==> src/rtl/instr_fetch.sv <==
// Two-byte instruction fetch: owns the PC, reads opcode1/opcode2 from a combinational ROM, applies taken jumps.
// Latency: 1-byte instruction valid 1 cycle after FETCH1 entry, 2-byte valid after 2; no prefetch, no back-to-back issue.
// Backpressure: opcode1/opcode2/fetch_pc/fetch_valid are held in ISSUE until fetch_ready; the PC does not advance meanwhile.
module instr_fetch (
  input  logic       clk,
  input  logic       reset,
  output logic [7:0] rom_address,
  input  logic [7:0] rom_data,
  output logic [7:0] fetch_opcode1,
  output logic [7:0] fetch_opcode2,
  output logic [7:0] fetch_pc,
  output logic       fetch_valid,
  input  logic       fetch_ready,
  input  logic       fetch_jump
);

  localparam logic [1:0] ST_FETCH1 = 2'd0;
  localparam logic [1:0] ST_FETCH2 = 2'd1;
  localparam logic [1:0] ST_ISSUE  = 2'd2;

  localparam logic [3:0] OP_JUMP = 4'b0100;

  logic [1:0] state;
  logic [7:0] pc;
  logic [7:0] pc_inc;
  logic       first_is_two_byte;
  logic       jump_taken;

  // Opcode classes 0001..0100 and every 1xxx carry an operand byte;
  // nop and the undefined 0101..0111 are single-byte.
  function automatic logic needs_operand(input logic [3:0] op_hi);
    logic r;
    r = 1'b0;
    if (op_hi[3]) begin
      r = 1'b1;
    end else begin
      case (op_hi[2:0])
        3'b001, 3'b010, 3'b011, 3'b100: r = 1'b1;
        default:                        r = 1'b0;
      endcase
    end
    return r;
  endfunction

  // The ROM is addressed straight from the PC in every state; in ISSUE this
  // is simply the next fetch address and the ROM output is ignored.
  assign rom_address = pc;

  // Modulo-256 increment: 8'hFF rolls over to 8'h00, so a 2-byte
  // instruction at the top of memory takes its operand from address 0.
  assign pc_inc = pc + 8'd1;

  // Length decode of the byte currently presented by the ROM (used in FETCH1).
  assign first_is_two_byte = needs_operand(rom_data[7:4]);

  // A jump redirects only when the issued instruction is a jump and the
  // Controller's condition is true in the accept cycle.
  assign jump_taken = (fetch_opcode1[7:4] == OP_JUMP) && fetch_jump;

  // Fetch FSM, PC and the registered instruction outputs; reset overrides
  // everything including an in-progress handshake or jump.
  always_ff @(posedge clk) begin
    if (reset) begin
      state         <= ST_FETCH1;
      pc            <= 8'h00;
      fetch_opcode1 <= 8'h00;
      fetch_opcode2 <= 8'h00;
      fetch_pc      <= 8'h00;
      fetch_valid   <= 1'b0;
    end else begin
      case (state)
        ST_FETCH1: begin
          fetch_opcode1 <= rom_data;
          fetch_pc      <= pc;
          pc            <= pc_inc;
          if (first_is_two_byte) begin
            state <= ST_FETCH2;
          end else begin
            fetch_opcode2 <= 8'h00;
            fetch_valid   <= 1'b1;
            state         <= ST_ISSUE;
          end
        end

        ST_FETCH2: begin
          fetch_opcode2 <= rom_data;
          pc            <= pc_inc;
          fetch_valid   <= 1'b1;
          state         <= ST_ISSUE;
        end

        ST_ISSUE: begin
          // Hold everything until accepted; PC already points past the
          // instruction so the not-taken path leaves it alone.
          if (fetch_ready) begin
            fetch_valid <= 1'b0;
            state       <= ST_FETCH1;
            if (jump_taken) begin
              pc <= fetch_opcode2;
            end
          end
        end

        default: begin
          // Unreachable encoding: recover to a clean fetch.
          fetch_valid <= 1'b0;
          state       <= ST_FETCH1;
        end
      endcase
    end
  end

endmodule

==> config.mk <==
export PLATFORM = ihp-sg13g2
export DESIGN_NAME = instr_fetch
export DESIGN_NICKNAME = d
export VERILOG_FILES = /design/src/rtl/instr_fetch.sv
export SDC_FILE = /design/constraint.sdc
export NUM_CORES = 1
export LEC_CHECK = 0
export BUFFER_PORTS_ARGS = -buffer_cell sg13g2_buf_2
export CORE_UTILIZATION = 50
export CTS_CLUSTER_DIAMETER = 100
export DETAILED_ROUTE_END_ITERATION = 10
export MAX_ROUTING_LAYER = Metal4
export PLACE_DENSITY = 0.86
export SLEW_MARGIN = 20
export SYNTH_ARGS = -nofsm -noshare
export SYNTH_HDL_FRONTEND = slang
export SYNTH_SLANG_ARGS = --single-unit
==> constraint.sdc <==
create_clock -name clk -period 2.1 [get_ports clk]
set_clock_uncertainty 0.2 [all_clocks]
set_input_delay 0.21 -clock clk [delete_from_list [all_inputs] [get_ports clk]]
set_output_delay 0.21 -clock clk [all_outputs]
set_load 0.02 [all_outputs]
==> impl_metrics.json, run 1 <==
{
  "cts_max_path_buffers": 2,
  "leakage_uw": 0.1545,
  "portBuffers": 44,
  "ctsResizeCount": 0,
  "cap_violations": 0,
  "max_freq_mhz": 713.8,
  "vias": 1768,
  "slew_violations": 0,
  "yosys.area.top_type": "dfrbpq_1",
  "yosys-top-cells-area": "dfrbpq_1 52%, nand2_1 9.4%, a21oi_1 6.6%",
  "final_cell_mix": "44 x buf_2, 43 x nand2_1, 35 x dfrbpq_1, 35 x tiehi, 24 x a21oi_1",
  "finalCriticalPeriod_ns": 1.401,
  "r2r.worst_path.cells": 5,
  "cts_tree": "done",
  "drc_errors": 0,
  "antenna_found_initial": 0,
  "rrSetupSlack_ns": 0.78,
  "place_area_um2": 3990,
  "clock-sinks": 35,
  "cts_setup_buffers": 0,
  "synthXorXnorAreaFrac": 0,
  "synth_comb_area_leader": "simple AND/OR/NAND/NOR gates",
  "n_tap_cell": 0,
  "gp_congestion": 0.6136,
  "synth_compound_area_frac": 0.1556,
  "fin_util": 0.6669,
  "worstHoldStart": "fetch_ready",
  "clk_latency_ns": 0.23,
  "grt_pass1_wl_mm": 11.12,
  "yosys_warnings": 1,
  "hold_path_end": "state[1]",
  "rsz0062_at_grt": "false",
  "cts_buffers": 9,
  "yosys.area_share.simple": 0.2758,
  "cts-root-buf": "buf_4",
  "hold_viol_final": 0,
  "fin_area_um2": 4295,
  "syn_to_final_growth_pct": 29.27,
  "drt_iter0_markers": 164,
  "grt_max_degree": 9,
  "instances_no_fill": 315,
  "cp.arrival_ns": 1.32,
  "cts_hold_buf": 9,
  "die_area_um2": 13570,
  "setup_viol": 0,
  "htree_num_levels": 3,
  "post-place-ws_ns": 0.7825,
  "row_count": 21,
  "diodes": 0,
  "viasPerCell": 5.613,
  "period_share": 0.6671,
  "grt_pass1_vias": 1736,
  "final_common_cell": "buf_2",
  "relSlewSlack": 0.8819,
  "placed_cells": 292,
  "synth_top_area_share": 0.5162,
  "r2r_start": "state[1]",
  "vdd_drop_max_mv": 2.805,
  "cp_data_required_time_ns": 2.02,
  "powerDensity_nw_per_um2": 351.8,
  "tns_ns": 0,
  "mappedNetlistArea_um2": 3322,
  "holdPathStages": 3,
  "fillCellCount": 332,
  "dieWidth_um": 116.5,
  "synthDistinctLibCells": 29,
  "num_io_pins": 45,
  "wirelength_mm": 7.090,
  "firstDrtPassIters": 4,
  "cp_max_fo": 6,
  "avgSynthCellArea_um2": 15.97,
  "status": "complete, no violations",
  "detailedPlacementHpwl_mm": 5.486,
  "gr-total-overflow": 0,
  "drv_fanout": 0,
  "hold_class": "in2reg",
  "initial_core_util": 0.5159,
  "post_route_cells_drive_above_1_share": 0.1905,
  "ys_seq_elements": 35,
  "grtUsageTotal": 0.1033,
  "rr_endpoint": "fetch_pc[4]",
  "cts.reportedPaths.clkPinSlew_ns": 0.04,
  "critPathKind": "in2reg",
  "start_kind": "primary input",
  "detail-route-antenna-nets": 0,
  "yosysSeqAreaShare": 0.5162,
  "tightest_slew_ns": 0.2961,
  "post_drt_wl_per_cell_um": 22.51,
  "fp.coreArea_um2": 6439,
  "syn_inst": 208,
  "cp-end-kind": "register",
  "num-nets-final": 324,
  "fp.dieH_um": 116.5,
  "fin_ws_ns": 0.6991,
  "synthMuxAreaShare": 0.01092
}
[how the worst max path moves through the flow]
stage	start	depth (start not counted)	slack, ns	endpoint
6_report	rom_data[4]	7	0.70	fetch_opcode2[7]
4_1_cts	rom_data[4]	7	0.71	fetch_opcode2[3]
3_3_place_gp	fetch_ready	5	0.84	rom_address[3]
2_1_floorplan	fetch_opcode1[5]	5	0.94	rom_address[3]
5_1_grt	rom_data[4]	7	0.67	fetch_opcode2[3]
3_5_place_dp	fetch_ready	5	0.78	rom_address[2]
[report_power, final]
part           internal (uW)  switching, uW
clock network            164            155
logic                   86.2            129
registers                954           22.0
total                   1200            307
[cell type report]
type / instances / area (um^2) / area share
inverter: 4 / 21.77 / 0.005070
sequential: 35 / 1715 / 0.3992
timing repair buffer: 71 / 676.8 / 0.1576
clock buffer: 9 / 130.6 / 0.03042
clock inverter: 5 / 27.22 / 0.006337
multi-input combinational: 156 / 1470 / 0.3422
tie: 35 / 254.0 / 0.05915
[state kept, by name (all words and copies together), names as in the netlist]
signal,count
rom_address,8
state,2
fetch_valid,1
fetch_pc,8
fetch_opcode1,8
fetch_opcode2,8
[stage by stage]
step                total power [uW]  hold slack [ns]
global route                    1572          0.03710
finish                          1511          0.04336
detailed placement              1190          0.09190
floorplan                       1115           0.1158
global placement                1182          0.08524
CTS                             1517          0.03732
[metal layers]
layer / track usage / wire length, um / share of wire
Metal2: 0.1996 / 3924 / 0.55
Metal3: 0.1085 / 2962 / 0.42
Metal4: 0 / 202 / 0.028
Metal5: - / 0 / 0
[kinds of logic after synthesis]
family	after synthesis
other cells	1
buf+inv	16
flops	35
compound gates	51
simple gates	103
mux	2
[Yosys cell counts, drive strengths merged]
| cell | count |
|---|---|
| and4 | 2 |
| or4 | 2 |
| nand2b | 13 |
| o21ai | 11 |
| nor2 | 6 |
| or2 | 3 |
| nand2 | 43 |
| nor3 | 4 |
| nand4 | 4 |
| mux2 | 2 |
| a221oi | 4 |
| dfrbpq | 35 |
| a22oi | 9 |
| and2 | 9 |
| inv | 4 |
| nor4 | 2 |
| tiehi | 1 |
| nor2b | 8 |
| nand3 | 3 |
| or3 | 4 |
| a21oi | 27 |
| buf | 12 |
[worst max-delay path, stage by stage]
cell and delay, ns:
dlygate4sd3_1 0.36, buf_2 0.10, or3_1 0.16, a21oi_2 0.12
buf_1 0.18, o21ai_1 0.09, and2_1 0.08
No activity file was read; power rests on OpenSTA's default activity.
==> run 2, diff against run 1 <==
- clock period: 2.1 -> 1.3 ns (I/O delays scaled with it)
==> run 2 against run 1 <==
Count of clock-buffer cells in the layout is the same. Routed wire length is 2.8% lower. Sequential cell count is the same. Combinational power is 73% higher. Final area increased by 2.0%. Register-to-register slack worse by 0.72 ns. Core utilization is 1.3 points higher. Largest power group unchanged.
==> impl_metrics.json, run 2 (same netlist as run 1, synthesis figures left out) <==
{
  "grt_max_degree": 9,
  "clk_latency_ns": 0.22,
  "post_route_cells_drive_above_1_share": 0.1969,
  "gp_congestion": 0.6154,
  "leakage_uw": 0.1538,
  "max_freq_mhz": 800.7,
  "cts_buffers": 9,
  "drv_fanout": 0,
  "critPathKind": "in2reg",
  "cts.reportedPaths.clkPinSlew_ns": 0.04,
  "placed_cells": 297,
  "fin_util": 0.6802,
  "syn_to_final_growth_pct": 31.84,
  "cp-end-kind": "register",
  "tightest_slew_ns": 0.1932,
  "path_cells": "dlygate4sd3_1 > buf_2 > or3_1 > a21oi_2 > buf_8 > o21ai_1 > a21oi_1",
  "cap_violations": 0,
  "vdd_drop_max_mv": 5.202,
  "hold_viol_final": 0,
  "htree_num_levels": 3,
  "instances_no_fill": 320,
  "r2r.worst_path.cells": 4,
  "cp_slowest_stage_delay_ns": 0.36,
  "rr_endpoint": "rom_address[3]",
  "fp.dieH_um": 116.5,
  "vias": 1758,
  "relSlewSlack": 0.9230,
  "status": "complete, no violations",
  "diodes": 0,
  "n_tap_cell": 0,
  "ctsResizeCount": 0,
  "post_drt_wl_per_cell_um": 21.54,
  "fp.coreArea_um2": 6439,
  "dieWidth_um": 116.5,
  "tns_ns": 0,
  "holdPathStages": 3,
  "wirelength_mm": 6.892,
  "cp.arrival_ns": 1.14,
  "firstDrtPassIters": 4,
  "hold_slack_ns": 0.02218,
  "grtUsageTotal": 0.1012,
  "slew_violations": 0,
  "period_share": 0.9607,
  "grt_pass1_wl_mm": 11.00,
  "rrSetupSlack_ns": 0.06,
  "clock-sinks": 35,
  "cts_max_path_buffers": 2,
  "antenna_found_initial": 0,
  "setup_viol": 0,
  "detail-route-antenna-nets": 0,
  "gr-total-overflow": 0,
  "num_io_pins": 45,
  "hold_class": "in2reg",
  "detailedPlacementHpwl_mm": 5.314,
  "hold_path_end": "rom_address[6]",
  "initial_core_util": 0.5159,
  "rsz0062_at_grt": "false",
  "final_cell_mix": "44 x buf_2, 43 x nand2_1, 35 x dfrbpq_1, 35 x tiehi, 24 x a21oi_1",
  "cp_data_required_time_ns": 1.19,
  "cts-root-buf": "buf_4",
  "powerDensity_nw_per_um2": 562.1,
  "portBuffers": 44,
  "final_common_cell": "buf_2",
  "die_area_um2": 13570,
  "fillCellCount": 317,
  "power_uw": 2462,
  "worstHoldStart": "reset",
  "finalCriticalPeriod_ns": 1.249,
  "drt_iter0_markers": 96,
  "grt_pass1_vias": 1789,
  "drc_errors": 0,
  "start_kind": "primary input",
  "cp_max_fo": 7,
  "num-nets-final": 329,
  "cts_tree": "done",
  "critPathSlowestCell": "dlygate4sd3_1",
  "r2r_start": "fetch_opcode1[5]",
  "row_count": 21,
  "viasPerCell": 5.494
}
run 2: cell types whose count changed in the layout (fill, tap and decap cells not counted):
| cell | previous run | this run |
|---|---|---|
| buf_1 | 18 | 20 |
| buf_8 | 0 | 3 |
run 2: final cells by class:
type / instances / area, um^2 / area share
clock buffers: 9 / 130.6 / 0.02983
clock inverters: 5 / 27.22 / 0.006214
inverters: 4 / 21.77 / 0.004971
multi-input cells: 156 / 1470 / 0.3355
flip-flops and latches: 35 / 1715 / 0.3915
tie cells: 35 / 254.0 / 0.05800
repair buffers: 76 / 762.0 / 0.1740
run 2: per-layer routing:
layer / wire length (um) / GRT usage / vias up
Metal1: - / - / 936
Metal2: 3748 / 0.1859 / 792
Metal3: 2952 / 0.1119 / 30
Metal4: 191 / 0.002105 / 0
Metal5: 0 / - / -
run 2: report_power, final:
group	switching, uW	internal [uW]
clock	250	265
sequential	35.0	1540
combinational	211	160
run 2: metrics by stage:
stage | setup slack (ns) | instance area, um^2
floorplan | 0.1406 | 3569
global placement | 0.1220 | 4075
detailed placement | 0.07357 | 4075
CTS | 0.06103 | 4380
global route | 0.01325 | 4380
finish | 0.05104 | 4380
run 2: how the worst max path moves through the flow:
stage,from,slack (ns),to
2_1_floorplan,fetch_opcode1[5],0.14,rom_address[3]
3_3_place_gp,fetch_ready,0.12,rom_address[2]
3_5_place_dp,fetch_ready,0.07,rom_address[3]
4_1_cts,fetch_opcode1[5],0.06,rom_address[3]
5_1_grt,rom_data[4],0.01,fetch_valid
6_report,rom_data[5],0.05,fetch_valid
run 2: repair_timing:
item	4_1_cts	5_1_grt
setup buffers	0	0
hold buffers	9	0
endpoints found under the hold margin	15	0
run 2: critical path, delay by kind of cell:
kind / cells / cell delay, ns
buf+inv: 3 / 0.58
compound gates: 3 / 0.28
simple gates: 1 / 0.16
